### src/rtl/cpu_pkg.sv
// Shared CPU datapath types and defaults used by the program-counter unit.
package cpu_pkg;

  typedef enum logic {
    BOOT = 1'b0,
    RUN  = 1'b1
  } pc_state_t;

  localparam int          XLEN_DEFAULT         = 32;
  localparam logic [31:0] RESET_VECTOR_DEFAULT = 32'h0000_0000;
  localparam logic [31:0] TRAP_VECTOR_DEFAULT  = 32'h0000_0080;

  // Wide enough for the full 0..15 boot-delay range.
  localparam int BOOT_CNT_W = 4;

endpackage

### src/rtl/pc_next_mux.sv
// Combinational fixed-priority next-PC selector: trap > trap_return > jump > branch > stall > PC+INC.
// Optional macro PC_ALIGN_CHECK_EN turns misaligned jump/branch targets into traps.
module pc_next_mux
  import cpu_pkg::*;
#(
  parameter int               XLEN        = XLEN_DEFAULT,
  parameter logic [XLEN-1:0]  TRAP_VECTOR = XLEN'(TRAP_VECTOR_DEFAULT),
  parameter int               INC         = 4
) (
  input  logic [XLEN-1:0] pc_i,
  input  logic [XLEN-1:0] epc_i,
  input  logic            stall_i,
  input  logic            branch_taken_i,
  input  logic [XLEN-1:0] branch_target_i,
  input  logic            jump_i,
  input  logic [XLEN-1:0] jump_target_i,
  input  logic            trap_i,
  input  logic            trap_return_i,
  output logic [XLEN-1:0] next_pc_o,
  output logic            epc_we_o,
  output logic            trap_set_o,
  output logic            trap_clr_o
`ifdef PC_ALIGN_CHECK_EN
  ,
  output logic            misaligned_o
`endif
);

  always_comb begin
    next_pc_o  = pc_i + XLEN'(INC);
    epc_we_o   = 1'b0;
    trap_set_o = 1'b0;
    trap_clr_o = 1'b0;
`ifdef PC_ALIGN_CHECK_EN
    misaligned_o = 1'b0;
`endif
    if (trap_i) begin
      next_pc_o  = TRAP_VECTOR;
      epc_we_o   = 1'b1;
      trap_set_o = 1'b1;
    end else if (trap_return_i) begin
      next_pc_o  = epc_i;
      trap_clr_o = 1'b1;
    end else if (jump_i) begin
      next_pc_o = jump_target_i;
`ifdef PC_ALIGN_CHECK_EN
      if (jump_target_i[1:0] != 2'b00) begin
        next_pc_o    = TRAP_VECTOR;
        epc_we_o     = 1'b1;
        trap_set_o   = 1'b1;
        misaligned_o = 1'b1;
      end
`endif
    end else if (branch_taken_i) begin
      next_pc_o = branch_target_i;
`ifdef PC_ALIGN_CHECK_EN
      if (branch_target_i[1:0] != 2'b00) begin
        next_pc_o    = TRAP_VECTOR;
        epc_we_o     = 1'b1;
        trap_set_o   = 1'b1;
        misaligned_o = 1'b1;
      end
`endif
    end else if (stall_i) begin
      next_pc_o = pc_i;
    end
  end

endmodule

### src/rtl/pc_unit.sv
// Program-counter unit: boot-delay FSM, fetch PC, exception PC and trap flag.
// Optional macro PC_ALIGN_CHECK_EN adds misaligned-target trapping and the misaligned output.
module pc_unit
  import cpu_pkg::*;
#(
  parameter int               XLEN         = XLEN_DEFAULT,
  parameter logic [XLEN-1:0]  RESET_VECTOR = XLEN'(RESET_VECTOR_DEFAULT),
  parameter logic [XLEN-1:0]  TRAP_VECTOR  = XLEN'(TRAP_VECTOR_DEFAULT),
  parameter int               INC          = 4,
  parameter int               BOOT_CYCLES  = 2
) (
  input  logic            clk,
  input  logic            reset,
  input  logic            stall,
  input  logic            branch_taken,
  input  logic [XLEN-1:0] branch_target,
  input  logic            jump,
  input  logic [XLEN-1:0] jump_target,
  input  logic            trap,
  input  logic            trap_return,
  output logic [XLEN-1:0] PC,
  output logic [XLEN-1:0] PC_plus,
  output logic [XLEN-1:0] epc,
  output logic            fetch_valid,
  output logic            in_trap
`ifdef PC_ALIGN_CHECK_EN
  ,
  output logic            misaligned
`endif
);

  pc_state_t              state_q, state_d;
  logic [BOOT_CNT_W-1:0]  cnt_q, cnt_d;
  logic [XLEN-1:0]        pc_q, pc_d;
  logic [XLEN-1:0]        epc_q, epc_d;
  logic                   in_trap_q, in_trap_d;

  logic [XLEN-1:0]        mux_next_pc;
  logic                   mux_epc_we;
  logic                   mux_trap_set;
  logic                   mux_trap_clr;

`ifdef PC_ALIGN_CHECK_EN
  logic                   mux_misaligned;
  logic                   mis_q, mis_d;
`endif

  pc_next_mux #(
    .XLEN        (XLEN),
    .TRAP_VECTOR (TRAP_VECTOR),
    .INC         (INC)
  ) u_next_mux (
    .pc_i            (pc_q),
    .epc_i           (epc_q),
    .stall_i         (stall),
    .branch_taken_i  (branch_taken),
    .branch_target_i (branch_target),
    .jump_i          (jump),
    .jump_target_i   (jump_target),
    .trap_i          (trap),
    .trap_return_i   (trap_return),
    .next_pc_o       (mux_next_pc),
    .epc_we_o        (mux_epc_we),
    .trap_set_o      (mux_trap_set),
    .trap_clr_o      (mux_trap_clr)
`ifdef PC_ALIGN_CHECK_EN
    ,
    .misaligned_o    (mux_misaligned)
`endif
  );

  always_comb begin
    state_d   = state_q;
    cnt_d     = cnt_q;
    pc_d      = pc_q;
    epc_d     = epc_q;
    in_trap_d = in_trap_q;
`ifdef PC_ALIGN_CHECK_EN
    mis_d     = 1'b0;
`endif
    case (state_q)
      BOOT: begin
        // PC is frozen and every control input is ignored until the delay expires.
        if (cnt_q == BOOT_CNT_W'(BOOT_CYCLES)) begin
          state_d = RUN;
        end else begin
          cnt_d = cnt_q + 1'b1;
        end
      end
      RUN: begin
        pc_d = mux_next_pc;
        if (mux_epc_we) begin
          epc_d = pc_q;
        end
        if (mux_trap_set) begin
          in_trap_d = 1'b1;
        end else if (mux_trap_clr) begin
          in_trap_d = 1'b0;
        end
`ifdef PC_ALIGN_CHECK_EN
        mis_d = mux_misaligned;
`endif
      end
      default: state_d = BOOT;
    endcase
  end

  always_ff @(posedge clk) begin
    if (reset) begin
      state_q   <= BOOT;
      cnt_q     <= '0;
      pc_q      <= RESET_VECTOR;
      epc_q     <= '0;
      in_trap_q <= 1'b0;
`ifdef PC_ALIGN_CHECK_EN
      mis_q     <= 1'b0;
`endif
    end else begin
      state_q   <= state_d;
      cnt_q     <= cnt_d;
      pc_q      <= pc_d;
      epc_q     <= epc_d;
      in_trap_q <= in_trap_d;
`ifdef PC_ALIGN_CHECK_EN
      mis_q     <= mis_d;
`endif
    end
  end

  assign PC          = pc_q;
  assign PC_plus     = pc_q + XLEN'(INC);
  assign epc         = epc_q;
  assign in_trap     = in_trap_q;
  assign fetch_valid = (state_q == RUN);
`ifdef PC_ALIGN_CHECK_EN
  assign misaligned  = mis_q;
`endif

endmodule

### config.mk
export PLATFORM = ihp-sg13g2
export DESIGN_NAME = pc_unit
export DESIGN_NICKNAME = d
export VERILOG_FILES = /design/src/rtl/cpu_pkg.sv /design/src/rtl/pc_next_mux.sv /design/src/rtl/pc_unit.sv
export SDC_FILE = /design/constraint.sdc
export NUM_CORES = 1
export LEC_CHECK = 0
export BUFFER_PORTS_ARGS = -buffer_cell sg13g2_buf_2
export CORE_ASPECT_RATIO = 1.75
export CORE_MARGIN = 20
export CORE_UTILIZATION = 48
export CTS_CLUSTER_DIAMETER = 40
export DETAILED_ROUTE_END_ITERATION = 6
export PLACE_DENSITY = 0.79
export REMOVE_ABC_BUFFERS = 1
export SETUP_SLACK_MARGIN = 0.3
export SYNTH_ARGS = -nofsm -noshare
export SYNTH_HDL_FRONTEND = slang
export SYNTH_SLANG_ARGS = --single-unit
### constraint.sdc
create_clock -name clk -period 1.47 [get_ports clk]
set_input_delay 0.2205 -clock clk [delete_from_list [all_inputs] [get_ports clk]]
set_output_delay 0.2205 -clock clk [all_outputs]
set_load 0.01 [all_outputs]
==> out/summary.txt, run 1 <==
Setup Crit Path Kind -> flop to output port
critical path arrival -> 1520 ps
reg2reg setup slack -> -140 ps
Synth area leader -> dfrbpq_1
Worst EP required -> 1250 ps
Num CTS Buffers -> 17
design area -> 12370 um2
std cell rows -> 45
largest net degree at the start of global routing -> 17
Peak VDD IR -> 6.626 mV
Post-synth top flop -> dfrbpq_1
ANT cells -> 0
outcome -> finished with violations
nets -> 1042
WL/cell -> 28.82 um
root buf cell -> buf_8
hold buffer count at cts -> 0
Power Total -> 6960 uW
Seq/Total Area, Yosys -> 40.61%
Max clock buf depth -> 2
DP HPWL -> 21.69 mm
Max Cap Violations -> 0
Leak Pwr -> 0.3761 uW
hold_ws -> 116.2 ps
# placed instances -> 886
crit path launch type -> flop
TAP cells -> 0
wirelength, routed -> 28.22 mm
Skew-Pair Late Insertion Delay -> 290 ps
fin worst setup slack -> -274.5 ps
count of final setup violators -> 31
first-pass GRT wire length -> 41.16 mm
area occupied by multi-input gates -> 4414 um2
# fillers -> 782
final RePlAce weighted congestion -> 0.5646
register area -> 3435 um2
CTS sink count -> 70
Max Fclk -> 573.2 MHz
via count -> 6040
pin slew with the least headroom to its limit -> 268.2 ps
RR Startpoint -> PC[3]
fin. max-slew vios -> 0
Total Routing Usage GR -> 12.56%
DIE AREA -> 30230 um2
Worst slew margin -> 89.30%
Via density -> 6.170
cell mode on critical path -> buf_2
drt initial violations -> 590
Yosys reg bits -> 70
Area after DPL -> 10750 um2
Die Span Y -> 215.5 um
final hold viol count -> 0
Worst Reg-to-Reg Cells -> 13
Power Density -> 562.7 nW/um2
CP Cell Sequence -> and4_2 -> buf_2 -> nand4_1 -> nor4_2 -> buf_2 -> buf_2 -> xor2_1 -> buf_2
Hold Path End -> PC[7]
hold path cells -> 2
crit path time final -> 1745 ps
area share of the largest cell type after synthesis -> 40.61%
slowest cell delay on critical path -> 210 ps
CP endpoint kind -> output port
worst min path class -> input port to flop
RSZ-0062 raised after global routing -> yes
Max Fanout on Critical Path -> 4
largest cells by area after synthesis -> dfrbpq_1 41%, nand2_1 8.7%, a21oi_1 6.8%, o21ai_1 4.0%, xnor2_1 4.0%
drt drc -> 0
Clock Skews -> 6.635 ps
Post-Synthesis Cell Area -> 8446 um2
clk slew on worst S/H paths -> 30 ps
Syn Area/Cell -> 14.12 um2
Post-DRT Antenna Nets -> 0
TritonCTS clock tree -> built
hold_sp -> reset
share of cells above drive strength 1 -> 27.78%
Final period util -> 118.7%
Reg-to-Reg End -> PC[7]
final std cells w/o fill -> 979
area delta synth->final -> 46.45%
initial antenna violation count -> 0
H-tree levels -> 4
synth warn -> 1
Starting Density -> 49.73%
GRT overflow -> 0
I/O Buffers -> 168
Core Area -> 16980 um2
die width -> 140.3 um
io pins -> 169
Util after Layout -> 72.83%
router iterations before antenna repair -> 5
failing checks -> max-fanout violations, negative setup slack
Slowest-stage cell, CP -> and4_2
Post-Synthesis Cells -> 598
max-fanout violation count -> 1
Cell variety after synth -> 32
vias in the first global route -> 5527
-- metal layers --
metal   wire [um]  up-vias  GRT usage (%)
Metal1          -     2813              -
Metal2      14590     2792          35.91
Metal3      10710      426          16.31
Metal4       2856        9         0.6878
Metal5         58        -              0
-- final cells by class --
| type | count | share of cell area, % |
|---|---|---|
| clock inverters | 10 | 0.4401 |
| tie cells | 70 | 4.107 |
| inverters | 31 | 1.379 |
| repair buffers | 346 | 24.56 |
| multi-input cells | 435 | 35.69 |
| flip-flops and latches | 70 | 27.77 |
| clock buffers | 17 | 6.058 |
-- flip-flops by register name, indices dropped and copies added, names as in the netlist --
register	flops
in_trap	1
cnt_q	4
PC	32
fetch_valid	1
epc	32
-- logic make-up after synthesis --
kind of cell	Yosys count	share of synthesized area (%)
other	1	0.08594
multiplexers	6	1.289
buffers and inverters	92	9.066
flip-flops	70	40.61
AO/OA/AOI/OAI	148	17.89
AND/OR/NAND/NOR	249	25.57
XOR/XNOR	32	5.500
-- cell usage in the layout, fill, tap and decap left out, types with 7 or more instances in the layout --
master	instances
a21o_1	7
a21oi_1	59
a221oi_1	19
a22oi_1	22
and2_1	7
buf_1	128
buf_16	16
buf_2	204
buf_4	8
buf_8	7
dfrbpq_1	67
inv_1	40
nand2_1	95
nand2b_1	12
nand3_1	28
nand4_1	9
nor2_1	28
nor2b_1	8
nor3_1	14
nor3_2	7
nor4_2	7
o21ai_1	37
tiehi	70
xnor2_1	23
xor2_1	9
-- where the power goes --
| group | internal, uW | switching, uW | total, uW |
|---|---|---|---|
| combinational | 656 | 972 | 1630 |
| clock | 1650 | 692 | 2340 |
| sequential | 2880 | 116 | 2990 |
-- metrics by stage --
stage / setup slack, ps / TNS [ps]
finish: -274.5 / -4879
global route: -372.6 / -8145
CTS: -281.9 / -3737
detailed placement: -20.96 / -37.68
global placement: 11.45 / 0
floorplan: -344.6 / -3591
-- worst max path at each step --
stage                     start          end  slack, ps  cells after the start
floorplan           fetch_valid       PC[14]       -340                      6
global placement          PC[3]       PC[19]         10                      8
detailed placement        PC[5]       PC[22]        -20                      7
CTS                       PC[2]  PC_plus[29]       -280                      7
global route              PC[5]  PC_plus[30]       -370                      8
finish                    PC[3]  PC_plus[30]       -270                      8
-- Yosys cell counts, types with 12 or more instances --
library cell,count
a21oi_1,63
a221oi_1,19
a22oi_1,22
buf_1,40
dfrbpq_1,70
inv_1,31
nand2_1,101
nand2b_1,12
nand3_1,28
nor2_1,32
nor3_1,21
o21ai_1,37
xnor2_1,23
-- timing repair --
action	CTS	global route
gates resized for setup	44	24
pin swaps	38	30
setup endpoints to repair	56	67
setup buffers	44	22
cloned	0	0
-- critical path, delay by kind of cell (launching register included) --
family / cells / cell delay [ps]
and+or+nand+nor: 3 / 500
buffers and inverters: 4 / 430
DFF: 1 / 190
xor gates and xnor gates: 1 / 100
(Power assumes the default switching activity.)
==> inputs of run 2 (changes only) <==
Settings changed: ABC_AREA set to 1, CORE_UTILIZATION 48 to 46, PLACE_DENSITY 0.79 to 0.78.
==> out/summary.txt, run 2 <==
Peak VDD IR -> 7.900 mV (+19%)
failing checks -> max-fanout violations, negative setup slack
Seq/Total Area, Yosys -> 46.46% (+5.9 points)
final std cells w/o fill -> 904 (-7.7%)
Slowest-stage cell, CP -> nand4_1
DIE AREA -> 28180 um2 (-6.8%)
via count -> 5307 (-12%)
share of cells above drive strength 1 -> 28.87% (+1.1 points)
Post-synth top flop -> dfrbpq_1
DP HPWL -> 19.20 mm (-11%)
final RePlAce weighted congestion -> 0.5685 (+0.69%)
Util after Layout -> 73.55% (+0.72 points)
crit path time final -> 2446 ps (+701.0 ps)
io pins -> 169 (unchanged)
root buf cell -> buf_8
max-fanout violation count -> 1 (unchanged)
outcome -> finished with violations
TritonCTS clock tree -> built
Synth area leader -> dfrbpq_1
Starting Density -> 47.54% (-2.2 points)
nets -> 967 (-7.2%)
I/O Buffers -> 168 (unchanged)
critical path arrival -> 2230 ps (+710 ps)
simple-gate share of the synthesized area -> 10.18% (-15 points)
Max Cap Violations -> 0 (unchanged)
area share of the largest cell type after synthesis -> 46.46% (+5.9 points)
Hold Path End -> PC[20]
Worst slew margin -> 83.50% (-5.8 points)
drt drc -> 0 (unchanged)
most frequent cell after synthesis -> a21oi_1
Metal2 wire length -> 13.61 mm (-6.7%)
area delta synth->final -> 54.72%
reg2reg setup slack -> -880 ps (-740 ps)
# placed instances -> 820 (-7.4%)
synth warn -> 1 (unchanged)
Metal4 WL post-DR -> 2.322 mm (-19%)
hold_ws -> 106.7 ps (-9.515 ps)
largest cells by area after synthesis -> dfrbpq_1 46%, a21oi_1 12%, o21ai_1 11%, inv_1 5.3%, a221oi_1 4.9%
RR Startpoint -> PC[4]
Metal3 WL -> 8.851 mm (-17%)
clk slew on worst S/H paths -> 30 ps (about the same)
die width -> 135.8 um (-3.2%)
largest net degree at the start of global routing -> 17 (unchanged)
drt initial violations -> 442 (-25%)
Total Routing Usage GR -> 12.07% (-0.49 points)
most frequent cells in the layout -> 202 x buf_2, 122 x buf_1, 93 x a21oi_1
Via density -> 5.871 (-4.8%)
Max Fanout on Critical Path -> 2 (-2)
top routing layer in use -> Metal5
Die Span Y -> 207.6 um (-3.7%)
pin slew with the least headroom to its limit -> 413.8 ps (+145.5 ps)
CTS sink count -> 70 (unchanged)
Power Total -> 7897 uW (+13%)
Yosys reg bits -> 70 (unchanged)
WL/cell -> 27.50 um (-4.6%)
slowest cell delay on critical path -> 190 ps (-20 ps)
cell mode on critical path -> buf_1
Setup Crit Path Kind -> flop to output port
CP Cell Sequence -> nand3_1 -> nor3_2 -> nand4_1 -> buf_1 -> buf_1 -> buf_1 -> buf_1 -> buf_1 -> buf_1 -> buf_1 -> buf_1 -> buf_1 -> buf_2 -> buf_1 -> buf_1 -> buf_2 -> o21ai_1 -> nor2b_2 -> buf_2
CP endpoint kind -> output port
hold path cells -> 2 (unchanged)
Cell variety after synth -> 24 (-25%)
count of final setup violators -> 47 (+52%)
Clock Skews -> 6.191 ps (-0.4442 ps)
ANT cells -> 0 (unchanged)
Leak Pwr -> 0.3358 uW (-11%)
crit path launch type -> flop
synth cell count leaders -> 96 x a21oi_1, 91 x o21ai_1, 72 x inv_1
fin worst setup slack -> -975.5 ps (-701.0 ps)
Max clock buf depth -> 2 (unchanged)
delay-heaviest family, CP -> buffers and inverters
area fraction in compound gates after synthesis -> 29.96% (+12 points)
Syn Area/Cell -> 14.44 um2 (+2.3%)
initial antenna violation count -> 0 (unchanged)
setup TNS -> -27850 ps (-22970 ps)
Post-Synthesis Cells -> 511 (-15%)
Final period util -> 166.4% (+48 points)
Post-DRT Antenna Nets -> 0 (unchanged)
wirelength, routed -> 24.86 mm (-12%)
leading cell type in the layout, fill and taps excluded -> buf_2
Buf+Inv Stages, Crit Path -> 14 (+10)
xor and xnor area share after synthesis -> 3.933% (-1.6 points)
Worst Reg-to-Reg Cells -> 23 (+10)
Max Fclk -> 408.9 MHz (-29%)
Post-Synthesis Cell Area -> 7381 um2 (-13%)
final hold viol count -> 0 (unchanged)
fin. max-slew vios -> 0 (unchanged)
first-pass GRT wire length -> 36.27 mm (-12%)
Worst EP required -> 1250 ps (about the same)
H-tree levels -> 4 (unchanged)
Skew-Pair Late Insertion Delay -> 300 ps (about the same)
# fillers -> 754 (-3.6%)
largest family of logic cells by synthesized area -> compound AO/OA/AOI/OAI gates
Power Density -> 691.5 nW/um2 (+23%)
vias in the first global route -> 4993 (-9.7%)
post-synthesis mux area share -> 0% (-1.3 points)
Num CTS Buffers -> 17 (unchanged)
RSZ-0062 raised after global routing -> yes
router iterations before antenna repair -> 5 (unchanged)
std cell rows -> 43 (-4.4%)
TAP cells -> 0 (unchanged)
Core Area -> 15530 um2 (-8.6%)
GRT overflow -> 0 (unchanged)
worst min path class -> input port to flop
hold_sp -> reset
Reg-to-Reg End -> PC[10]
-- run 2: changes by cell type in the layout (fill, tap and decap cells not counted), moves of 17 or more --
cell,before,now
o21ai_1,37,91
nand3_1,28,11
nor2_1,28,9
inv_1,40,75
nand2_1,95,17
a21oi_1,59,93
-- run 2: what timing repair did --
action	CTS	global route
gates resized for setup	27	17
setup endpoints to repair	65	71
setup buffers	40	17
pin swaps	11	14
hold buffers	0	0
gates cloned	0	0
-- run 2: logic make-up after synthesis --
family / count (synthesis)
compound gates: 225
xor+xnor: 20
other cells: 1
flops: 70
buf+inv: 111
simple gates: 84
-- run 2: worst max-delay path by stage --
stage | to | from | cells past startpoint | slack, ps
2_1_floorplan | PC[11] | trap | 7 | -710
3_3_place_gp | PC_plus[27] | PC[4] | 12 | -380
3_5_place_dp | PC[27] | PC[4] | 14 | -450
4_1_cts | PC_plus[27] | PC[4] | 12 | -780
5_1_grt | PC_plus[31] | PC[4] | 13 | -1140
6_report | PC_plus[11] | PC[4] | 19 | -980
-- run 2: stage by stage --
step           area [um2]  setup slack (ps)
6_report            11420            -975.5
5_1_grt             11420             -1143
2_1_floorplan        7582            -712.8
3_3_place_gp        10030            -378.0
3_5_place_dp        10030            -450.0
4_1_cts             11240            -777.7
-- run 2: final cells by class --
type	instances	area [um2]	area share, %
flip-flops and latches	70	3431	30.04
clock buffers	17	749.3	6.562
tie cells	70	508.0	4.449
repair buffers	336	2956	25.88
clock inverters	10	54.43	0.4766
inverters	72	408.2	3.575
multi-input cells	329	3313	29.01
-- run 2: where the power goes --
part           switching (uW)  internal (uW)
logic                    1270            918
clock network             694           1650
registers                 208           3160
total                    2170           5730
-- run 2: routing by layer --
layer | GRT usage, % | up-vias
Metal1 | - | 2551
Metal2 | 33.58 | 2430
Metal3 | 15.04 | 317
Metal4 | 1.993 | 9
Metal5 | 0 | -
==> inputs of run 3 (changes only) <==
Settings changed: REMOVE_ABC_BUFFERS 1 to unset.
==> out/summary.txt, run 3 (synthesis results as in run 2) <==
ANT cells -> 0 (unchanged)
fin. max-slew vios -> 0 (unchanged)
share of cells above drive strength 1 -> 30.00% (+1.1 points)
Num CTS Buffers -> 17 (unchanged)
root buf cell -> buf_8
std cell rows -> 43 (unchanged)
Core Area -> 15530 um2 (unchanged)
Final period util -> 159.7% (-6.6 points)
max-fanout violation count -> 1 (unchanged)
H-tree levels -> 4 (unchanged)
WL/cell -> 27.75 um (+0.91%)
Leak Pwr -> 0.3452 uW (+2.8%)
vias in the first global route -> 4699 (-5.9%)
final hold viol count -> 0 (unchanged)
initial antenna violation count -> 0 (unchanged)
drt drc -> 0 (unchanged)
hold_ws -> 135.2 ps (+28.55 ps)
I/O Buffers -> 168 (unchanged)
Max clock buf depth -> 2 (unchanged)
most frequent cells in the layout -> 191 x buf_2, 106 x buf_1, 94 x a21oi_1
die width -> 135.8 um (unchanged)
Post-DRT Antenna Nets -> 0 (unchanged)
fin worst setup slack -> -878.0 ps (+97.57 ps)
Power Density -> 702.9 nW/um2 (+1.6%)
Die Span Y -> 207.6 um (unchanged)
Psw -> 2188 uW (+0.80%)
Skew-Pair Late Insertion Delay -> 290 ps (about the same)
crit path time final -> 2348 ps (-97.57 ps)
area delta synth->final -> 53.39%
CP endpoint kind -> output port
final RePlAce weighted congestion -> 0.5778 (+1.6%)
leading cell type in the layout, fill and taps excluded -> buf_2
first-pass GRT wire length -> 34.83 mm (-4.0%)
reg2reg setup slack -> -660 ps (+220 ps)
pin slew with the least headroom to its limit -> 240.6 ps (-173.2 ps)
GRT overflow -> 0 (unchanged)
count of final setup violators -> 45 (-4.3%)
critical path arrival -> 2130 ps (-100 ps)
DP HPWL -> 18.95 mm (-1.3%)
Max Fanout on Critical Path -> 4 (+2)
combinational power share -> 27.3% (-0.4 points)
outcome -> finished with violations
switching part of the total power -> 27.49% (about the same)
nets -> 938 (-3.0%)
via count -> 5200 (-2.0%)
io pins -> 169 (unchanged)
Clock Power Share -> 29.9% (+0.3 points)
Peak VDD IR -> 7.429 mV (-6.0%)
Via density -> 5.909 (+0.66%)
Pint -> 5770 uW (+0.77%)
Worst EP required -> 1250 ps (about the same)
worst min path class -> input port to flop
crit path launch type -> flop
Total Routing Usage GR -> 11.53% (-0.54 points)
Setup Crit Path Kind -> flop to output port
failing checks -> max-fanout violations, negative setup slack
Max Fclk -> 425.9 MHz (+4.2%)
Max Cap Violations -> 0 (unchanged)
clk slew on worst S/H paths -> 30 ps (about the same)
Clock Skews -> 5.167 ps (-1.024 ps)
CTS sink count -> 70 (unchanged)
TritonCTS clock tree -> built
router iterations before antenna repair -> 4 (-1)
pre-CTS setup slack -> -580.1 ps (-130.1 ps)
wirelength, routed -> 24.42 mm (-1.8%)
largest net degree at the start of global routing -> 17 (unchanged)
sequential power share -> 42.7% (about the same)
TAP cells -> 0 (unchanged)
RSZ-0062 raised after global routing -> yes
Worst slew margin -> 90.41% (+6.9 points)
DIE AREA -> 28180 um2 (unchanged)
Starting Density -> 47.54% (unchanged)
drt initial violations -> 410 (-7.2%)
## run 3: per-stage QoR
step           util, %  TNS [ps]  instances  cell area, um2  power, uW
2_1_floorplan        -    -14400        580            7933       4384
3_3_place_gp     63.77     -7975        804            9901       5315
3_5_place_dp     63.77    -12050        804            9901       5379
4_1_cts          71.24    -20020        862           11060       7895
5_1_grt          72.92    -29020        880           11320       8281
6_report         72.92    -22400        880           11320       7958
## run 3: worst paths after layout
kind                               start     endpoint  cells past startpoint
worst max register to register     PC[4]       PC[31]                     17
worst min register to register  cnt_q[3]     cnt_q[3]                      1
worst max-delay path               PC[4]  PC_plus[31]                     14
worst min-delay path               reset  fetch_valid                      2
## run 3: per-layer routing
layer / vias to the layer above / GRT usage (%) / routed length, um
Metal5: - / 0 / 46
Metal4: 7 / 0.3819 / 2015
Metal3: 315 / 14.91 / 9226
Metal2: 2382 / 32.91 / 13130
Metal1: 2496 / - / -
## run 3: cell type report
class / instances / area [um2]
fillers: 723 / 4204
flip-flops and latches: 70 / 3436
multi-input cells: 329 / 3358
repair buffers: 307 / 2774
clock buffers: 22 / 785.6
tie cells: 70 / 508.0
inverters: 72 / 404.6
clock inverters: 10 / 54.43
## run 3: worst max-delay path, cell delays in order (launching register included)
cell	delay, ps
dfrbpq_2	180
nand3_1	130
nor3_2	130
nand4_1	110
buf_2	110
nor3_2	150
nand4_1	180
nor3_2	110
nand4_1	110
buf_4	120
nor3_2	130
buf_1	100
nand4_1	120
nand2_1	60
buf_2	90
## run 3: what timing repair did
action,4_1_cts,5_1_grt
setup buffers,26,18
cloned,0,0
pin swaps,13,19
resized for setup,26,31
hold buffers,0,0
endpoints found under the setup margin,72,77
## run 3: power groups by stage
stage	combinational, uW	clock (uW)	sequential [uW]
2_1_floorplan	935	0	3450
6_report	2180	2380	3400
5_1_grt	2360	2490	3440
3_5_place_dp	1970	0	3410
3_3_place_gp	1930	0	3390
4_1_cts	2100	2400	3390
